--- config.mk ---
export PLATFORM = ihp-sg13g2
export DESIGN_NAME = lincomb_seq_v_flat
export DESIGN_NICKNAME = d
export VERILOG_FILES = /design/src/rtl/lincomb_seq_v_pkg.sv /design/src/rtl/lincomb_seq_v_if.sv /design/src/rtl/lincomb_seq_v_mul.sv /design/src/rtl/lincomb_seq_v.sv /design/src/flat_wrapper.sv
export SDC_FILE = /design/constraint.sdc
export NUM_CORES = 1
export LEC_CHECK = 0
export BUFFER_PORTS_ARGS = -buffer_cell sg13g2_buf_2
export CORE_MARGIN = 30
export CORE_UTILIZATION = 35
export CTS_CLUSTER_DIAMETER = 150
export DETAILED_ROUTE_END_ITERATION = 12
export MAX_ROUTING_LAYER = Metal4
export PLACE_DENSITY = 0.62
export SKIP_CTS_REPAIR_TIMING = 1
export SYNTH_ARGS = -nofsm -noshare
export SYNTH_HDL_FRONTEND = slang
export SYNTH_SLANG_ARGS = --single-unit
--- constraint.sdc ---
create_clock -name i_clk -period 5.1 [get_ports i_clk]
set_input_delay 0 -clock i_clk [delete_from_list [all_inputs] [get_ports i_clk]]
set_output_delay 0 -clock i_clk [all_outputs]
set_load 0.02 [all_outputs]
--- src/rtl/lincomb_seq_v_pkg.sv ---
// Shared definitions for the sequential linear-combination unit:
// FSM state encoding and the exact (unsaturated) result width.
package lincomb_seq_v_pkg;

    typedef enum logic [1:0] {
        S_IDLE  = 2'd0,
        S_MUL_A = 2'd1,
        S_MUL_B = 2'd2,
        S_DONE  = 2'd3
    } state_e;

    function automatic int full_w(input int w, input int cw);
        return w + cw + 1;
    endfunction

endpackage

--- src/rtl/lincomb_seq_v_if.sv ---
// Request/response bundle between the operand front-end (master)
// and the lincomb_seq_v engine (slave).
interface lincomb_seq_v_if
    import lincomb_seq_v_pkg::*;
#(
    parameter int W  = 5,
    parameter int CW = 5,
    parameter int OW = full_w(W, CW)
);
    logic                 i_start;
    logic                 i_sub;
    logic signed [W-1:0]  i_as;
    logic signed [W-1:0]  i_bs;
    logic signed [CW-1:0] i_ka;
    logic signed [CW-1:0] i_kb;
    logic                 o_ready;
    logic                 o_valid;
    logic signed [OW-1:0] o_f;
    logic                 o_sat;

    modport master (
        output i_start, i_sub, i_as, i_bs, i_ka, i_kb,
        input  o_ready, o_valid, o_f, o_sat
    );

    modport slave (
        input  i_start, i_sub, i_as, i_bs, i_ka, i_kb,
        output o_ready, o_valid, o_f, o_sat
    );
endinterface

--- src/rtl/lincomb_seq_v_mul.sv ---
// Unsigned W x CW shift-add multiplier, LSB-first over the coefficient.
// The load edge performs the first step, so o_done rises CW cycles after load.
module seq_mag_mul_v #(
    parameter int W  = 5,
    parameter int CW = 5
) (
    input  logic            i_clk,
    input  logic            i_rst,
    input  logic            i_load,
    input  logic [W-1:0]    i_a_mag,
    input  logic [CW-1:0]   i_k_mag,
    output logic [W+CW-1:0] o_prod,
    output logic            o_done
);
    localparam int PW   = W + CW;
    localparam int CNTW = $clog2(CW + 1);

    logic [PW-1:0]   prod_q;
    logic [PW-1:0]   mcand_q;
    logic [CW-1:0]   k_q;
    logic [CNTW-1:0] cnt_q;

    always_ff @(posedge i_clk) begin
        if (i_rst) begin
            prod_q  <= '0;
            mcand_q <= '0;
            k_q     <= '0;
            cnt_q   <= '0;
        end else if (i_load) begin
            prod_q  <= i_k_mag[0] ? PW'(i_a_mag) : '0;
            mcand_q <= PW'(i_a_mag) << 1;
            k_q     <= i_k_mag >> 1;
            cnt_q   <= CNTW'(1);
        end else if (cnt_q != CNTW'(CW)) begin
            prod_q  <= prod_q + (k_q[0] ? mcand_q : '0);
            mcand_q <= mcand_q << 1;
            k_q     <= k_q >> 1;
            cnt_q   <= cnt_q + 1'b1;
        end
    end

    assign o_prod = prod_q;
    assign o_done = (cnt_q == CNTW'(CW));
endmodule

--- src/rtl/lincomb_seq_v.sv ---
// Sequential KA*A +/- KB*B with runtime signed coefficients, one shared
// magnitude multiplier used twice, and optional clipping to OW bits.
module lincomb_seq_v
    import lincomb_seq_v_pkg::*;
#(
    parameter int W  = 5,
    parameter int CW = 5,
    parameter int OW = full_w(W, CW)
) (
    input logic            i_clk,
    input logic            i_rst,
    lincomb_seq_v_if.slave bus
);
    localparam int FW = full_w(W, CW);
    localparam int PW = W + CW;
    localparam logic signed [FW-1:0] MAXV = FW'((64'sd1 <<< (OW - 1)) - 64'sd1);
    localparam logic signed [FW-1:0] MINV = ~MAXV;

    function automatic logic [W-1:0] mag_op(input logic signed [W-1:0] v);
        return v[W-1] ? (~v + 1'b1) : v;
    endfunction

    function automatic logic [CW-1:0] mag_k(input logic signed [CW-1:0] v);
        return v[CW-1] ? (~v + 1'b1) : v;
    endfunction

    function automatic logic signed [FW-1:0] apply_sign(input logic [PW-1:0] p, input logic neg);
        logic signed [FW-1:0] sx;
        sx = signed'({1'b0, p});
        return neg ? -sx : sx;
    endfunction

    // {clipped, value}: with OW == FW the bounds can never be crossed
    function automatic logic [OW:0] sat_map(input logic signed [FW-1:0] v);
        if (v > MAXV)      return {1'b1, MAXV[OW-1:0]};
        else if (v < MINV) return {1'b1, MINV[OW-1:0]};
        else               return {1'b0, v[OW-1:0]};
    endfunction

    state_e               state_q;
    logic                 sub_q;
    logic                 aneg_q;
    logic                 bneg_q;
    logic [W-1:0]         bmag_q;
    logic [CW-1:0]        kbmag_q;
    logic signed [FW-1:0] acc_q;
    logic signed [FW-1:0] acc_d;
    logic                 valid_q;
    logic                 sat_q;
    logic signed [OW-1:0] f_q;

    logic                 mul_load;
    logic [W-1:0]         mul_a;
    logic [CW-1:0]        mul_k;
    logic [PW-1:0]        mul_prod;
    logic                 mul_done;
    logic signed [FW-1:0] pb;

    // The multiplier is loaded with A on accept and reloaded with B when A finishes
    always_comb begin
        mul_load = 1'b0;
        mul_a    = mag_op(bus.i_as);
        mul_k    = mag_k(bus.i_ka);
        if (state_q == S_IDLE && bus.i_start) begin
            mul_load = 1'b1;
        end else if (state_q == S_MUL_A && mul_done) begin
            mul_load = 1'b1;
            mul_a    = bmag_q;
            mul_k    = kbmag_q;
        end
    end

    seq_mag_mul_v #(.W(W), .CW(CW)) u_mul (
        .i_clk   (i_clk),
        .i_rst   (i_rst),
        .i_load  (mul_load),
        .i_a_mag (mul_a),
        .i_k_mag (mul_k),
        .o_prod  (mul_prod),
        .o_done  (mul_done)
    );

    assign pb    = apply_sign(mul_prod, bneg_q);
    assign acc_d = sub_q ? (acc_q - pb) : (acc_q + pb);

    always_ff @(posedge i_clk) begin
        if (i_rst) begin
            state_q <= S_IDLE;
            sub_q   <= 1'b0;
            aneg_q  <= 1'b0;
            bneg_q  <= 1'b0;
            bmag_q  <= '0;
            kbmag_q <= '0;
            acc_q   <= '0;
            valid_q <= 1'b0;
            sat_q   <= 1'b0;
            f_q     <= '0;
        end else begin
            valid_q <= 1'b0;
            case (state_q)
                S_IDLE: if (bus.i_start) begin
                    sub_q   <= bus.i_sub;
                    // a zero product is always treated as positive
                    aneg_q  <= (bus.i_as[W-1] ^ bus.i_ka[CW-1]) && (bus.i_as != '0) && (bus.i_ka != '0);
                    bneg_q  <= (bus.i_bs[W-1] ^ bus.i_kb[CW-1]) && (bus.i_bs != '0) && (bus.i_kb != '0);
                    bmag_q  <= mag_op(bus.i_bs);
                    kbmag_q <= mag_k(bus.i_kb);
                    acc_q   <= '0;
                    state_q <= S_MUL_A;
                end
                S_MUL_A: if (mul_done) begin
                    acc_q   <= apply_sign(mul_prod, aneg_q);
                    state_q <= S_MUL_B;
                end
                S_MUL_B: if (mul_done) begin
                    acc_q          <= acc_d;
                    {sat_q, f_q}   <= sat_map(acc_d);
                    valid_q        <= 1'b1;
                    state_q        <= S_DONE;
                end
                S_DONE:  state_q <= S_IDLE;
                default: state_q <= S_IDLE;
            endcase
        end
    end

    assign bus.o_ready = (state_q == S_IDLE);
    assign bus.o_valid = valid_q;
    assign bus.o_f     = f_q;
    assign bus.o_sat   = sat_q;
endmodule

--- src/flat_wrapper.sv ---
// flat-port wrapper written by rule: the top's interface ports become plain ports
module lincomb_seq_v_flat import lincomb_seq_v_pkg::*;
#(
    parameter int W  = 5,
    parameter int CW = 5,
    parameter int OW = full_w(W, CW)
)
  (i_clk, i_rst, bus_i_start, bus_i_sub, bus_i_as, bus_i_bs, bus_i_ka, bus_i_kb, bus_o_ready, bus_o_valid, bus_o_f, bus_o_sat);
  lincomb_seq_v_if #(.W(W), .CW(CW), .OW(OW)) bus_i ();
  input logic i_clk;
  input logic i_rst;
  input wire logic [$bits(bus_i.i_start)-1:0] bus_i_start;
  input wire logic [$bits(bus_i.i_sub)-1:0] bus_i_sub;
  input wire logic [$bits(bus_i.i_as)-1:0] bus_i_as;
  input wire logic [$bits(bus_i.i_bs)-1:0] bus_i_bs;
  input wire logic [$bits(bus_i.i_ka)-1:0] bus_i_ka;
  input wire logic [$bits(bus_i.i_kb)-1:0] bus_i_kb;
  output wire logic [$bits(bus_i.o_ready)-1:0] bus_o_ready;
  output wire logic [$bits(bus_i.o_valid)-1:0] bus_o_valid;
  output wire logic [$bits(bus_i.o_f)-1:0] bus_o_f;
  output wire logic [$bits(bus_i.o_sat)-1:0] bus_o_sat;
  assign bus_i.i_start = bus_i_start;
  assign bus_i.i_sub = bus_i_sub;
  assign bus_i.i_as = bus_i_as;
  assign bus_i.i_bs = bus_i_bs;
  assign bus_i.i_ka = bus_i_ka;
  assign bus_i.i_kb = bus_i_kb;
  assign bus_o_ready = bus_i.o_ready;
  assign bus_o_valid = bus_i.o_valid;
  assign bus_o_f = bus_i.o_f;
  assign bus_o_sat = bus_i.o_sat;
  lincomb_seq_v #(.W(W), .CW(CW), .OW(OW)) u_core (.i_clk(i_clk), .i_rst(i_rst), .bus(bus_i));
endmodule
=== Word level (Yosys, flattened, before mapping) ===
Cells that the tools add are included.

* Flip-flop bits (word level): 65
* Output and inout bits: 14
* Logic and storage cells: 95

* Add/sub/neg operators: 9
* Bitwise gates (word level): 7
* Equality and inequality tests: 8
* $lt $le $gt $ge: 2
* Reductions and logical operators: 19
* Muxes and demuxes: 34

{| class="wikitable"
|+ Operators by type and width
! cell !! count
|-
| $mux W11 || 6
|-
| $mux W5 || 9
|-
| $pmux W11 S3 || 1
|-
| $mux W10 || 3
|-
| $mux W12 || 2
|-
| $add A5 B1 Y5 const B || 4
|-
| $not A5 Y5 || 4
|-
| $reduce_bool A5 Y1 || 4
|-
| $mux W6 || 2
|-
| $add A11 B11 Y11 || 1
|-
| $gt A11 B11 Y1 const B || 1
|-
| $lt A11 B11 Y1 const B || 1
|-
| $neg A10 Y11 || 1
|-
| $sub A11 B11 Y11 || 1
|-
| $add A10 B10 Y10 || 1
|-
| $mux W4 || 2
|-
| $pmux W2 S4 || 1
|-
| $logic_and A1 B1 Y1 || 6
|-
| $mux W2 || 3
|-
| $mux W1 || 5
|-
| $eq A2 B2 Y1 const B || 2
|-
| $ne A2 B1 Y1 const B || 2
|-
| $reduce_and A2 Y1 || 2
|-
| $reduce_and A4 Y1 || 1
|-
| 12 further kinds || 14
|}

=== Depth between registers and ports, before layout ===
Gate-level depths: netlist of the first run.

* Depth in word-level cells: 7
* Gate-level depth with buffers: 14

=== Modules after synthesis ===
From an unflattened synthesis of the first run, not the netlist that was laid out.

* Cells, all modules: 678
* Area total of the unflattened synthesis: 9087.9 µm²

{| class="wikitable"
|+ Modules (own cells, without submodules)
! module !! cells an instance !! sequential area each (µm²) !! area each (µm²) !! instances
|-
| lincomb_seq_v || 458 || 1861.6 || 5994.5 || 1
|-
| seq_mag_mul_v || 220 || 1273.7 || 3093.4 || 1
|}

=== Least setup slack after synthesis of the first run ===
OpenSTA, ideal clock, no wires.

* Path type: register to register
* From: reg u_core.u_mul.prod_q[1] (netlist: u_core.u_mul.o_prod[1])
* To: reg u_core.acc_q[10]
* Setup slack: 2.991 ns
* Setup time: 0.125 ns
* Path buffers: 2
* Cell stages (with the launch flop): 15
* Arrival: 1.984 ns
* Path through: dfrbpq_1 -> buf_8 -> or4_1 -> buf_4 -> or3_1 -> a221oi_1 -> or2_2 -> nand3_1 -> a22oi_1 -> o21ai_1 -> a221oi_1 -> a221oi_1 -> a21oi_1 -> mux2_1 -> a21oi_2

* Word-level cells in the longest chain between the ends: 6
* Elaborated cells between the ends (all ways): 9
* Classes of those cells: add/sub: 3; mux: 6

{| class="wikitable"
|+ RTL lines
! element !! line !! text
|-
| start: declaration || lincomb_seq_v_mul.sv:18 || <nowiki>logic [PW-1:0] prod_q;</nowiki>
|-
| start signal: assignment || lincomb_seq_v_mul.sv:30 || <nowiki>prod_q <= i_k_mag[0] ? PW'(i_a_mag) : '0;</nowiki>
|-
| start signal: assignment || lincomb_seq_v_mul.sv:35 || <nowiki>prod_q <= prod_q + (k_q[0] ? mcand_q : '0);</nowiki>
|-
| $neg A10 Y11 || lincomb_seq_v.sv:30 || <nowiki>return neg ? -sx : sx;</nowiki>
|-
| $mux W11 || lincomb_seq_v.sv:30 ||
|-
| $add A11 B11 Y11 or $sub A11 B11 Y11 (tied branches) || lincomb_seq_v.sv:84 || <nowiki>assign acc_d = sub_q ? (acc_q - pb) : (acc_q + pb);</nowiki>
|-
| $mux W11 || lincomb_seq_v.sv:84 ||
|-
| $mux W11 || lincomb_seq_v.sv:115 || <nowiki>S_MUL_B: if (mul_done) begin</nowiki>
|-
| $pmux W11 S3 * || lincomb_seq_v.sv:100 || <nowiki>case (state_q)</nowiki>
|-
| end signal: assignment || lincomb_seq_v.sv:112 || <nowiki>acc_q <= apply_sign(mul_prod, aneg_q);</nowiki>
|-
| end: declaration || lincomb_seq_v.sv:46 || <nowiki>logic signed [FW-1:0] acc_q;</nowiki>
|}

Every way passes the cells marked *; elsewhere a longest branch is shown, timed or not. The select of a mux whose other input is x is not followed.
A chain may end at the register's enable or synchronous reset.

=== Worst setup path after layout of the first run ===
* From: reg u_core.sub_q
* To: reg u_core.f_q[10] (netlist: u_core.bus.o_f[10])

* Word-level cells in the longest chain between the ends: 4
* Elaborated cells between the ends (all ways): 5
* Classes of those cells: order compare: 2; mux: 3

{| class="wikitable"
|+ RTL lines
! element !! line !! text
|-
| start: declaration || lincomb_seq_v.sv:41 || <nowiki>logic sub_q;</nowiki>
|-
| start signal: assignment || lincomb_seq_v.sv:102 || <nowiki>sub_q <= bus.i_sub;</nowiki>
|-
| $mux W11 * || lincomb_seq_v.sv:84 ||
|-
| $lt A11 B11 Y1 || lincomb_seq_v.sv:36 || <nowiki>else if (v < MINV) return {1'b1, MINV[OW-1:0]};</nowiki>
|-
| $mux W12 || lincomb_seq_v.sv:36 ||
|-
| $mux W12 * || lincomb_seq_v.sv:35 || <nowiki>if (v > MAXV) return {1'b1, MAXV[OW-1:0]};</nowiki>
|-
| end signal: assignment || lincomb_seq_v.sv:117 || <nowiki>{sat_q, f_q} <= sat_map(acc_d);</nowiki>
|-
| end: declaration || lincomb_seq_v.sv:50 || <nowiki>logic signed [OW-1:0] f_q;</nowiki>
|}

Every way passes the cells marked *; elsewhere a longest branch is shown, timed or not.

==> summary.md, run 1 <==
| Metric | Value |
|---|---|
| Status | `finished with violations` |
| Failing checks | `negative hold slack, max-fanout violations` |
| DPL Wire Length | `13,750 um` |
| Largest cells by area after synthesis | `dfrbpq_1 (36%), xnor2_1 (7.9%), nand2_1 (6.1%)` |
| Largest stage delay on the critical path | `0.28 ns` |
| Post-synthesis simple-gate area fraction | `27.48%` |
| Worst-Skew Late Latency | `0.30 ns` |
| Num ports | `38` |
| WHS | `-0.008881 ns` |
| Final RePlAce weighted congestion | `0.6261` |
| Finished Layout Cells | `743` |
| Worst path most repeated cell | `a221oi_1` |
| CP Depth | `13` |
| RSZ-0062 raised after global routing | `false` |
| Placed Cells | `712` |
| CP arrival | `2.68 ns` |
| #FFs+latches synth | `64` |
| Diode count | `0` |
| Clock Path Buffers | `2` |
| FILL cells | `1,548` |
| Internal Pwr Total | `1.251 mW` |
| Clock Tree Root | `buf_8` |
| P_sw | `313.2 uW` |
| Post-synth top area share | `36.24%` |
| Die width | `217.2 um` |
| WP buf/inv | `1` |
| Remaining Overflow, GRT | `0` |
| Register Area | `3135 um^2` |
| # Taps | `0` |
| Mapped Area | `8651 um^2` |
| Vias per cell | `5.980` |
| Reg-to-Reg Start | `u_core.sub_q$_SDFFE_PP0P_` |
| Metal4 wire length | `577 um` |
| Layout area overhead | `17.20%` |
| Max Fclk | `0.3994 GHz` |
| Total CTS buffers | `17` |
| Fin Setup TNS | `0 ns` |
| Antenna viol nets, final | `0` |
| Final cycle utilization of the critical path | `49.09%` |
| 1st-iter DRT viols | `218` |
| Row cnt | `41` |
| Share of post-route cells with drive strength above 1 | `8.479%` |
| Final-report hold violation count | `3` |
| Power Density | `154.3 nW/um^2` |
| Hold crit path type | `in -> reg` |
| Largest net degree at the start of global routing | `17` |
| Routed wire length per instance | `23.40 um` |
| Drt first pass iters | `4` |
| Post-synthesis compound-gate area fraction | `16.56%` |
| Cell variety after synth | `39` |
| Critical path class | `reg -> reg` |
| Skew final | `0.007763 ns` |
| Slew HR | `81.88%` |
| Crit-path max FO | `8` |
| Total Nets Final | `769` |
| Pleak | `931.8 nW` |
| All-Layer GR Usage | `6.789%` |
| CTS tree | `done` |
| Sequential share of the synthesized area | `36.24%` |
| DRC viols | `0` |
| Via count | `4,443` |
| WHS Path Cells | `4` |
| VDD IR-drop max | `3.880 mV` |
| Core region area | `24,330 um^2` |
| Area of the multi-input gates | `4790 um^2` |
| Fin crit period | `2.504 ns` |
| Comb power frac | `12.8%` |
| Crit path launch | `u_core.sub_q$_SDFFE_PP0P_` |
| Cells after Synth | `620` |
| CTS sink count | `64` |
| Max-cap violations | `0` |
| Required @ worst endpoint | `5.28 ns` |
| Final setup vio count | `0` |
| Critical Path Sink Type | `flip-flop` |
| Pwr Total | `1.565 mW` |
| Initial antenna violation count | `0` |
| Dominant cell type by area after synthesis | `dfrbpq_1` |
| PortBufs | `36` |
| Initial Utilization | `35.56%` |
| Clk pin slew, worst setup/hold paths | `0.03 ns` |
| Wl on Metal2 | `9118 um` |
| Slowest CP cell | `a221oi_1` |
| Main combinational cell family by area after synthesis | `simple AND/OR/NAND/NOR gates` |
| Family with the most delay on the worst path | `compound AO/OA/AOI/OAI gates` |
| Number of global-route vias before repair | `4,330` |
| Hold_sp | `bus_i_ka[4]` |
| Syn. warnings | `1` |
| Flop pwr share | `45.5%` |
| Post-synth top cells | `nand2_1 (73), nor2_1 (69), dfrbpq_1 (64)` |
| Max-fanout violation count | `1` |
| H-tree Lvls | `4` |
| Routed wl Metal3 | `7693 um` |
| Clock network power share | `41.7%` |
| Die area | `47,180 um^2` |
| Top_reg_cell synth | `dfrbpq_1` |
| Switching Fraction | `20.02%` |
| Mux contribution to synthesized area | `1.258%` |
| Most common cell in the synthesized netlist | `nand2_1` |
| Worst-path cell chain | `xnor2_1 -> buf_1 -> mux2_1 -> nand2_1 -> and3_1 -> a221oi_1 -> a22oi_1 -> o21ai_1 -> a221oi_1 -> a221oi_1 -> nand3b_1 -> and2_1 -> a21oi_2` |
| Cell depth of the worst flop-to-flop path | `13` |
| Die Ht | `217.2 um` |
| Crit start category | `flip-flop` |
| Synth Area per Inst | `13.95 um^2` |
| Slew @ Worst Pin | `0.4543 ns` |
| Xor/xnor share of the synthesized area | `10.07%` |
| First-pass GRT wire length | `27,280 um` |
| Post-Route WL | `17,390 um` |
| Pins over their slew limit | `0` |
## flip-flops by register name, summed over array words and instances, names as in the netlist
name and flops:
u_core.acc_q 11, u_core.aneg_q 1, u_core.bmag_q 5, u_core.bneg_q 1, u_core.bus.o_f 11, u_core.bus.o_valid 1, u_core.kbmag_q 5, u_core.state_q 2
u_core.sub_q 1, u_core.u_mul.cnt_q 3, u_core.u_mul.k_q 4, u_core.u_mul.mcand_q 9, u_core.u_mul.o_prod 10
## power by group through the flow
stage	logic [mW]	registers (mW)	clock network [mW]
global placement	0.189	0.717	0
CTS	0.193	0.712	0.666
floorplan	0.159	0.713	0
finish	0.200	0.712	0.652
detailed placement	0.193	0.718	0
global route	0.223	0.713	0.689
## path summary, 6_finish.rpt
check | to | slack (ns)
min reg2reg | u_core.bus.o_f[9]$_SDFFE_PP0P_ | 0.30
max | u_core.bus.o_f[10]$_SDFFE_PP0P_ | 2.60
min | u_core.u_mul.k_q[3]$_SDFFE_PP0P_ | -0.009
max reg2reg | u_core.bus.o_f[10]$_SDFFE_PP0P_ | 2.60
## worst register-to-register path, delay by kind of cell, from the launching register on
| family | cells | stage delay [ns] |
|---|---|---|
| buf+inv | 1 | 0.24 |
| mux | 1 | 0.15 |
| xor+xnor | 1 | 0.27 |
| simple gates | 4 | 0.43 |
| flops | 1 | 0.21 |
| compound gates | 6 | 1.07 |
## per-stage QoR
step | area, um^2 | utilization [%] | worst slack [ns]
after detailed placement | 9161 | 37.66 | 2.640
final | 10140 | 41.68 | 2.596
after CTS | 9910 | 40.74 | 2.635
after global placement | 9161 | 37.66 | 2.798
after floorplan | 9108 | - | 2.991
after global routing | 10140 | 41.68 | 2.378
## logic make-up (layout without fill, tap and decap cells)
| logic type | after synthesis | count (layout) |
|---|---|---|
| AND/OR/NAND/NOR | 278 | 278 |
| other | 2 | 65 |
| buffers and inverters | 72 | 132 |
| multiplexers | 6 | 6 |
| XOR/XNOR | 60 | 60 |
| AO/OA/AOI/OAI | 138 | 138 |
| flip-flops | 64 | 64 |
## cell usage in the layout (no fill, tap or decap), types with 4 or more instances in the layout
| cell type | n |
|---|---|
| nand2b_1 | 8 |
| buf_16 | 16 |
| buf_1 | 45 |
| nand2_1 | 73 |
| and2_1 | 14 |
| buf_2 | 36 |
| nor2_1 | 69 |
| inv_1 | 19 |
| o21ai_1 | 36 |
| xnor2_1 | 47 |
| xor2_1 | 13 |
| a21oi_1 | 54 |
| and3_1 | 4 |
| nand3_1 | 22 |
| mux2_1 | 6 |
| dfrbpq_1 | 64 |
| nor3_1 | 36 |
| or2_1 | 8 |
| dlygate4sd3_1 | 14 |
| a21o_1 | 10 |
| a22oi_1 | 17 |
| nand3b_1 | 5 |
| tiehi | 64 |
| nor2b_1 | 14 |
| nand4_1 | 7 |
| nor4_1 | 6 |
| a221oi_1 | 18 |
## routing by layer
layer | track usage (%) | part of all wire [%]
Metal5 | - | 0
Metal3 | 8.038 | 44
Metal4 | 0 | 3.3
Metal2 | 11.99 | 52
## cell type report
cell class	count	area share, %
Timing Repair Buffer	95	8.697
Inverter	20	1.092
Clock buffer	17	7.391
Multi-Input combinational cell	482	47.24
Sequential cell	64	30.92
Tie cell	65	4.653
(Power assumes the default switching activity.)
==> run 2, diff against run 1 <==
--- a/config.mk
+++ b/config.mk
@@ -5,13 +5,14 @@
 export SDC_FILE = /design/constraint.sdc
 export NUM_CORES = 1
 export LEC_CHECK = 0
+export ABC_AREA = 1
 export BUFFER_PORTS_ARGS = -buffer_cell sg13g2_buf_2
 export CORE_MARGIN = 30
 export CORE_UTILIZATION = 35
 export CTS_CLUSTER_DIAMETER = 150
 export DETAILED_ROUTE_END_ITERATION = 12
 export MAX_ROUTING_LAYER = Metal4
-export PLACE_DENSITY = 0.62
+export PLACE_DENSITY = 0.65
 export SKIP_CTS_REPAIR_TIMING = 1
 export SYNTH_ARGS = -nofsm -noshare
 export SYNTH_HDL_FRONTEND = slang
==> constraint.sdc (replaced) <==
create_clock -name i_clk -period 2.05 [get_ports i_clk]
set_input_delay 0 -clock i_clk [delete_from_list [all_inputs] [get_ports i_clk]]
set_output_delay 0 -clock i_clk [all_outputs]
set_load 0.02 [all_outputs]
==> run 2 against run 1 <==
Effect of this change: the flow finishes with violations (max-fanout violations); critical path depth increased by 10; maximum frequency is 27% higher; clock power up 150%; clock skew is 0.0020 ns lower; synthesized area is 14% lower; via count down 9.7%; register-to-register slack worse by 2.5 ns; first-iteration DRC count down 12%; die area shrank 10%; synthesized cell count decreased by 9.5%; utilization is 4.0 points higher; worst setup slack worse by 2.5 ns; largest cell class unchanged.
==> summary.md, run 2 <==
| Metric | Value |
|---|---|
| Slew @ Worst Pin | `0.3452 ns` |
| Final-report hold violation count | `0` |
| Hold_sp | `bus_i_ka[3]` |
| Status | `finished with violations` |
| H-tree Lvls | `4` |
| Crit-path max FO | `5` |
| Antenna viol nets, final | `0` |
| Skew final | `0.005803 ns` |
| Core region area | `20,890 um^2` |
| Die Ht | `206.0 um` |
| Cells after Synth | `561` |
| Pwr Total | `3.968 mW` |
| Row cnt | `38` |
| Hold crit path type | `in -> reg` |
| Sequential share of the synthesized area | `42.04%` |
| DRC viols | `0` |
| Worst slack at placement | `0.05735 ns` |
| VDD IR-drop max | `6.321 mV` |
| Die width | `206.0 um` |
| PortBufs | `36` |
| 1st-iter DRT viols | `191` |
| Clk pin slew, worst setup/hold paths | `0.03 ns` |
| Diode count | `0` |
| Die area | `42,430 um^2` |
| FILL cells | `1,294` |
| Worst path most repeated cell | `nor2_2` |
| Max-fanout violation count | `1` |
| Critical Path Sink Type | `flip-flop` |
| Most common cell in the synthesized netlist | `a21oi_1` |
| Final cycle utilization of the critical path | `95.99%` |
| Post-synth top area share | `42.04%` |
| All-Layer GR Usage | `6.638%` |
| Reg-to-Reg Start | `u_core.u_mul.o_prod[1]$_SDFFE_PP0P_` |
| R2R Setup Slk | `0.08 ns` |
| CTS sink count | `64` |
| Fin crit period | `1.968 ns` |
| Clock Tree Root | `buf_8` |
| Worst-Skew Late Latency | `0.29 ns` |
| Final WS setup | `0.08219 ns` |
| Crit start category | `flip-flop` |
| Initial antenna violation count | `0` |
| Via count | `4,013` |
| Num ports | `38` |
| Placement Cell Area | `8321 um^2` |
| Slew HR | `86.23%` |
| Max-cap violations | `0` |
| Most frequent cells in the layout | `a21oi_1 (75), nand2_1 (72), tiehi (64)` |
| Synth Area per Inst | `13.30 um^2` |
| Commonest non-fill, non-tap cell in the layout | `a21oi_1` |
| Final RePlAce weighted congestion | `0.6236` |
| Wl on Metal2 | `8302 um` |
| CP arrival | `2.13 ns` |
| Final setup vio count | `0` |
| WHS Path Cells | `5` |
| Routed wire length per instance | `20.91 um` |
| Top_reg_cell synth | `dfrbpq_1` |
| Worst-path cell chain | `inv_4 -> nand2_2 -> nor2_2 -> inv_2 -> nor2_2 -> inv_2 -> nor2_2 -> inv_2 -> nor2_2 -> inv_2 -> nor2_2 -> inv_2 -> nor2_2 -> nor2_2 -> xnor2_1 -> or2_1 -> and2_1 -> nand3_1 -> nand2_2 -> nand2_2 -> nand2_2 -> nand3_1 -> a21oi_1` |
| Post-synth top cells | `a21oi_1 (76), nand2_1 (75), dfrbpq_1 (64)` |
| Max Fclk | `0.5082 GHz` |
| Required @ worst endpoint | `2.21 ns` |
| Pins over their slew limit | `0` |
| WHS | `0.02433 ns` |
| First-pass GRT wire length | `23,930 um` |
| WHS Endpoint | `u_core.u_mul.k_q[2]$_SDFFE_PP0P_` |
| Reg-to-Reg End | `u_core.acc_q[10]$_SDFFE_PP0P_` |
| Number of global-route vias before repair | `3,973` |
| #FFs+latches synth | `64` |
| Clock Path Buffers | `2` |
| Layout area overhead | `27.80%` |
| Critical path class | `reg -> reg` |
| Share of post-route cells with drive strength above 1 | `13.46%` |
| DPL Wire Length | `11,930 um` |
| Largest stage delay on the critical path | `0.21 ns` |
| # Taps | `0` |
| Post-Route WL | `15,220 um` |
| Fin area | `9533 um^2` |
| Cell variety after synth | `28` |
| Mapped Area | `7459 um^2` |
| Remaining Overflow, GRT | `0` |
| Power Density | `416.2 nW/um^2` |
| Total CTS buffers | `17` |
| Metal4 wire length | `451 um` |
| CP Depth | `23` |
| Cell depth of the worst flop-to-flop path | `23` |
| Drt first pass iters | `4` |
| Total Nets Final | `754` |
| Largest cells by area after synthesis | `dfrbpq_1 (42%), a21oi_1 (9.2%), nand2_1 (7.3%)` |
| Syn. warnings | `1` |
| Dominant cell type by area after synthesis | `dfrbpq_1` |
| Vias per cell | `5.512` |
| Slowest CP cell | `dfrbpq_2` |
| Family with the most delay on the worst path | `simple AND/OR/NAND/NOR gates` |
| Routed wl Metal3 | `6467 um` |
| RSZ-0062 raised after global routing | `true` |
| Initial Utilization | `35.70%` |
| Largest net degree at the start of global routing | `17` |
| CTS tree | `done` |
| Failing checks | `max-fanout violations` |
| WP buf/inv | `6` |
| Pleak | `756.5 nW` |
==> run 2: cell count changes in the layout (fill, tap and decap cells not counted), moves of 8 or more <==
cell	change
xnor2_1	-23
nand2_2	+12
a21o_1	-8
a21oi_1	+21
nor2_1	-24
nor2_2	+8
inv_1	+42
nand3_1	+12
nor3_1	-27
buf_1	+14
o21ai_1	+12
==> run 2: layout make-up <==
type / instances / area, um^2 / area share (%)
Tie cell: 65 / 471.7 / 4.949
Multi-Input combinational cell: 399 / 3752 / 39.36
Timing Repair Buffer: 112 / 1003 / 10.53
Sequential cell: 64 / 3144 / 32.98
Inverter: 71 / 411.9 / 4.321
Clock buffer: 17 / 749.3 / 7.861
==> run 2: metal layers <==
| metal | global-route usage [%] | up-vias | part of all wire [%] |
|---|---|---|---|
| Metal4 | 0.05196 | 0 | 3.0 |
| Metal5 | - | - | 0 |
| Metal3 | 7.724 | 90 | 42 |
| Metal2 | 11.84 | 1759 | 55 |
| Metal1 | - | 2164 | - |
==> run 2: per-stage QoR <==
stage | instances | setup TNS, ns | utilization, %
after floorplan | 624 | 0 | -
after global placement | 671 | 0 | 39.83
after detailed placement | 671 | 0 | 39.83
after CTS | 688 | 0 | 43.42
after global routing | 728 | -0.3791 | 45.63
final | 728 | 0 | 45.63
==> run 2: cells by family (layout without fill, tap and decap cells) <==
kind of cell    after synthesis  count (layout)  share of synthesized area (%)
xor+xnor                     33              33                          6.422
buf+inv                      96             200                          7.930
simple gates                218             218                          24.20
flops                        64              64                          42.04
compound gates              148             148                          19.21
other cells                   2              65                         0.1946
==> run 2: power by group <==
group	internal [mW]	total [mW]	switching, mW
Combinational	0.228	0.558	0.330
Sequential	1.77	1.80	0.0300
Clock	1.16	1.61	0.447
Total	3.16	3.97	0.807
==> run 2: how the worst max path moves through the flow <==
stage / slack [ns] / start / to
after floorplan: 0.26 / u_core.u_mul.o_prod[1]$_SDFFE_PP0P_ / u_core.acc_q[10]$_SDFFE_PP0P_
after detailed placement: 0.06 / u_core.u_mul.o_prod[1]$_SDFFE_PP0P_ / u_core.acc_q[10]$_SDFFE_PP0P_
after global routing: -0.09 / u_core.u_mul.o_prod[1]$_SDFFE_PP0P_ / u_core.acc_q[10]$_SDFFE_PP0P_
final: 0.08 / u_core.u_mul.o_prod[1]$_SDFFE_PP0P_ / u_core.acc_q[10]$_SDFFE_PP0P_
after CTS: 0.03 / u_core.u_mul.o_prod[1]$_SDFFE_PP0P_ / u_core.acc_q[10]$_SDFFE_PP0P_
after global placement: 0.15 / u_core.u_mul.o_prod[1]$_SDFFE_PP0P_ / u_core.acc_q[10]$_SDFFE_PP0P_
==> run 2: tightest hold or removal path, cell delays in order <==
cell and delay (ns):
buf_2 0.06, inv_1 0.05, a21oi_1 0.06, a21oi_1 0.05
a21oi_1 0.06
==> run 3, diff against run 2 <==
--- a/config.mk
+++ b/config.mk
@@ -16,4 +16,5 @@
 export SKIP_CTS_REPAIR_TIMING = 1
 export SYNTH_ARGS = -nofsm -noshare
 export SYNTH_HDL_FRONTEND = slang
+export SYNTH_HIERARCHICAL = 1
 export SYNTH_SLANG_ARGS = --single-unit
==> run 3 against run 2 <==
Effect of this change: the flow finishes with violations (negative hold slack, max-fanout violations); sequential share of layout area rose by 0.056 points; register-to-register slack better by 0.09 ns; wire length is 0.81% lower; combinational power down 4.7%.
==> summary.md, run 3 <==
| Metric | Value |
|---|---|
| Status | `finished with violations` |
| Failing checks | `negative hold slack, max-fanout violations` |
| Most common cell in the synthesized netlist | `a21oi_1` |
| Worst-path cell chain | `inv_4 -> nand2_2 -> nor2_2 -> inv_2 -> nor2_2 -> inv_2 -> nor2_2 -> inv_2 -> nor2_2 -> nand2_2 -> nor2_2 -> nor2_1 -> xnor2_1 -> inv_1 -> nor2_2 -> inv_1 -> nand2_2 -> inv_1 -> nand2_2 -> nand2_2 -> nand2_2 -> nand2_2 -> nand3_1 -> a21oi_1` |
| Cell depth of the worst flop-to-flop path | `24` |
| Num ports | `38` |
| Critical Path Sink Type | `flip-flop` |
| Most frequent cells in the layout | `a21oi_1 (90), inv_1 (72), nand2_1 (67)` |
| Commonest non-fill, non-tap cell in the layout | `a21oi_1` |
| Remaining Overflow, GRT | `0` |
| WHS Endpoint | `u_core/kbmag_q[3]$_SDFFE_PP0P_` |
| Fin area | `9500 um^2` |
| Clk pin slew, worst setup/hold paths | `0.03 ns` |
| Core region area | `21,720 um^2` |
| Crit start category | `flip-flop` |
| Routed wl Metal3 | `6229 um` |
| Row cnt | `39` |
| Initial Utilization | `35.25%` |
| Largest stage delay on the critical path | `0.22 ns` |
| Post-Route WL | `15,100 um` |
| Via count | `3,992` |
| Layout area overhead | `24.05%` |
| Max Fclk | `0.5321 GHz` |
| Reg-to-Reg Start | `u_core/u_mul/o_prod[1]$_SDFFE_PP0P_` |
| Die width | `207.9 um` |
| Antenna viol nets, final | `0` |
| Hold_sp | `bus_i_kb[3]` |
| Main combinational cell family by area after synthesis | `simple AND/OR/NAND/NOR gates` |
| Share of post-route cells with drive strength above 1 | `13.59%` |
| Worst-Skew Late Latency | `0.30 ns` |
| Clock Path Buffers | `2` |
| Total CTS buffers | `17` |
| PortBufs | `36` |
| Xor/xnor share of the synthesized area | `6.634%` |
| RSZ-0062 raised after global routing | `false` |
| Sequential share of the synthesized area | `40.94%` |
| Final RePlAce weighted congestion | `0.6320` |
| Mux contribution to synthesized area | `0%` |
| Final cycle utilization of the critical path | `91.68%` |
| Fin crit period | `1.879 ns` |
| Finished Layout Cells | `721` |
| Slowest CP cell | `dfrbpq_2` |
| Required @ worst endpoint | `2.22 ns` |
| Hold crit path type | `in -> reg` |
| #FFs+latches synth | `64` |
| Max-fanout violation count | `1` |
| First-pass GRT wire length | `23,340 um` |
| Placement Cell Area | `8504 um^2` |
| Drt first pass iters | `4` |
| Crit-path max FO | `6` |
| Reg-to-Reg End | `u_core/acc_q[10]$_SDFFE_PP0P_` |
| H-tree Lvls | `4` |
| Metal4 wire length | `775 um` |
| Clock Tree Root | `buf_8` |
| Post-synthesis compound-gate area fraction | `21.49%` |
| Top_reg_cell synth | `dfrbpq_1` |
| Largest cells by area after synthesis | `dfrbpq_1 (41%), a21oi_1 (11%), o21ai_1 (7.6%)` |
| Vias per cell | `5.537` |
| Post-synth top cells | `a21oi_1 (90), inv_1 (72), nand2_1 (67)` |
| Dominant cell type by area after synthesis | `dfrbpq_1` |
| Syn. warnings | `5` |
| Final-report hold violation count | `2` |
| Diode count | `0` |
| Mapped Area | `7659 um^2` |
| Cell variety after synth | `29` |
| Critical path class | `reg -> reg` |
| Initial antenna violation count | `0` |
| Synth Area per Inst | `13.25 um^2` |
| WHS | `-0.02075 ns` |
| Max-cap violations | `0` |
| R2R Setup Slk | `0.17 ns` |
| Skew final | `0.01648 ns` |
| Total Nets Final | `747` |
| CTS sink count | `64` |
| DRC viols | `0` |
| Number of global-route vias before repair | `3,930` |
| Largest net degree at the start of global routing | `17` |
| Fin Setup TNS | `0 ns` |
| All-Layer GR Usage | `6.486%` |
| Routed wire length per instance | `20.94 um` |
| Cells after Synth | `578` |
| Post-synth top area share | `40.94%` |
| WHS Path Cells | `3` |
| Placed Cells | `688` |
| Post-synthesis simple-gate area fraction | `22.37%` |
| Final setup vio count | `0` |
| Wl on Metal2 | `8090 um` |
| FILL cells | `1,336` |
| Slew @ Worst Pin | `0.2906 ns` |
| CP arrival | `2.04 ns` |
| VDD IR-drop max | `12.28 mV` |
| # Taps | `0` |
| Worst path most repeated cell | `nand2_2` |
| Power Density | `413.5 nW/um^2` |
| DPL Wire Length | `12,050 um` |
| Pleak | `812.7 nW` |
| Die Ht | `207.9 um` |
| Die area | `43,230 um^2` |
| Slew HR | `88.41%` |
| CTS tree | `done` |
| Pins over their slew limit | `0` |
| 1st-iter DRT viols | `188` |
## run 3: cell types whose count changed after synthesis, moves of 8 or more
cell and delta:
a21oi_1 +14, inv_1 +9, o21ai_1 +16, nand2_1 -8, nand3_1 -8, nand2_2 +13
## run 3: how the worst max path moves through the flow
stage / start / to / slack (ns) / cells past startpoint
floorplan: u_core/u_mul/o_prod[1]$_SDFFE_PP0P_ / u_core/acc_q[9]$_SDFFE_PP0P_ / 0.39 / 20
global placement: u_core/u_mul/o_prod[0]$_SDFFE_PP0P_ / u_core/acc_q[9]$_SDFFE_PP0P_ / 0.21 / 20
detailed placement: u_core/u_mul/o_prod[0]$_SDFFE_PP0P_ / u_core/acc_q[10]$_SDFFE_PP0P_ / 0.16 / 24
CTS: u_core/u_mul/o_prod[1]$_SDFFE_PP0P_ / u_core/acc_q[10]$_SDFFE_PP0P_ / 0.15 / 24
global route: u_core/u_mul/o_prod[1]$_SDFFE_PP0P_ / u_core/acc_q[10]$_SDFFE_PP0P_ / 0.01 / 23
finish: u_core/u_mul/o_prod[1]$_SDFFE_PP0P_ / u_core/acc_q[10]$_SDFFE_PP0P_ / 0.17 / 24
## run 3: cell type report
type	count	area, um^2	share of cell area, %
timing repair buffer	87	823.7	8.671
clock buffer	17	749.3	7.888
sequential	64	3139	33.04
inverter	79	450.0	4.736
multi-input combinational	409	3866	40.70
tie	65	471.7	4.966
## run 3: routing by layer
layer	track usage (%)	vias up	part of all wire, %
Metal1	-	2181	-
Metal2	11.61	1699	54
Metal3	7.344	112	41
Metal4	0.2680	0	5.1
Metal5	-	-	0
## run 3: cells by family after synthesis
family,count (synthesis)
and+or+nand+nor,201
AOI/OAI and AO/OA,173
buffers and inverters,102
DFF,64
xor gates and xnor gates,35
other,3
## run 3: worst max-delay path, delay by kind of cell, from the launching register on
kind / cells / cell delay [ns]
xor gates and xnor gates: 1 / 0.10
AOI/OAI and AO/OA: 1 / 0.08
and+or+nand+nor: 15 / 1.01
buffers and inverters: 7 / 0.37
DFF: 1 / 0.22
## run 3: report_power, final
part | switching (mW) | internal (mW) | total [mW]
Sequential | 0.0282 | 1.76 | 1.79
Combinational | 0.328 | 0.204 | 0.532
Clock | 0.438 | 1.17 | 1.60
## run 3: per-stage QoR
step                setup WS (ns)  power (mW)  utilization (%)  hold WS [ns]
detailed placement         0.1585       2.315            39.15        0.1576
global route              0.01409       4.076            43.73      0.004744
global placement           0.2122       2.302            39.15        0.1573
finish                     0.1706       3.929            43.73      -0.02075
CTS                        0.1474       3.935            42.60       -0.1530
floorplan                  0.3861       2.190                -        0.1058
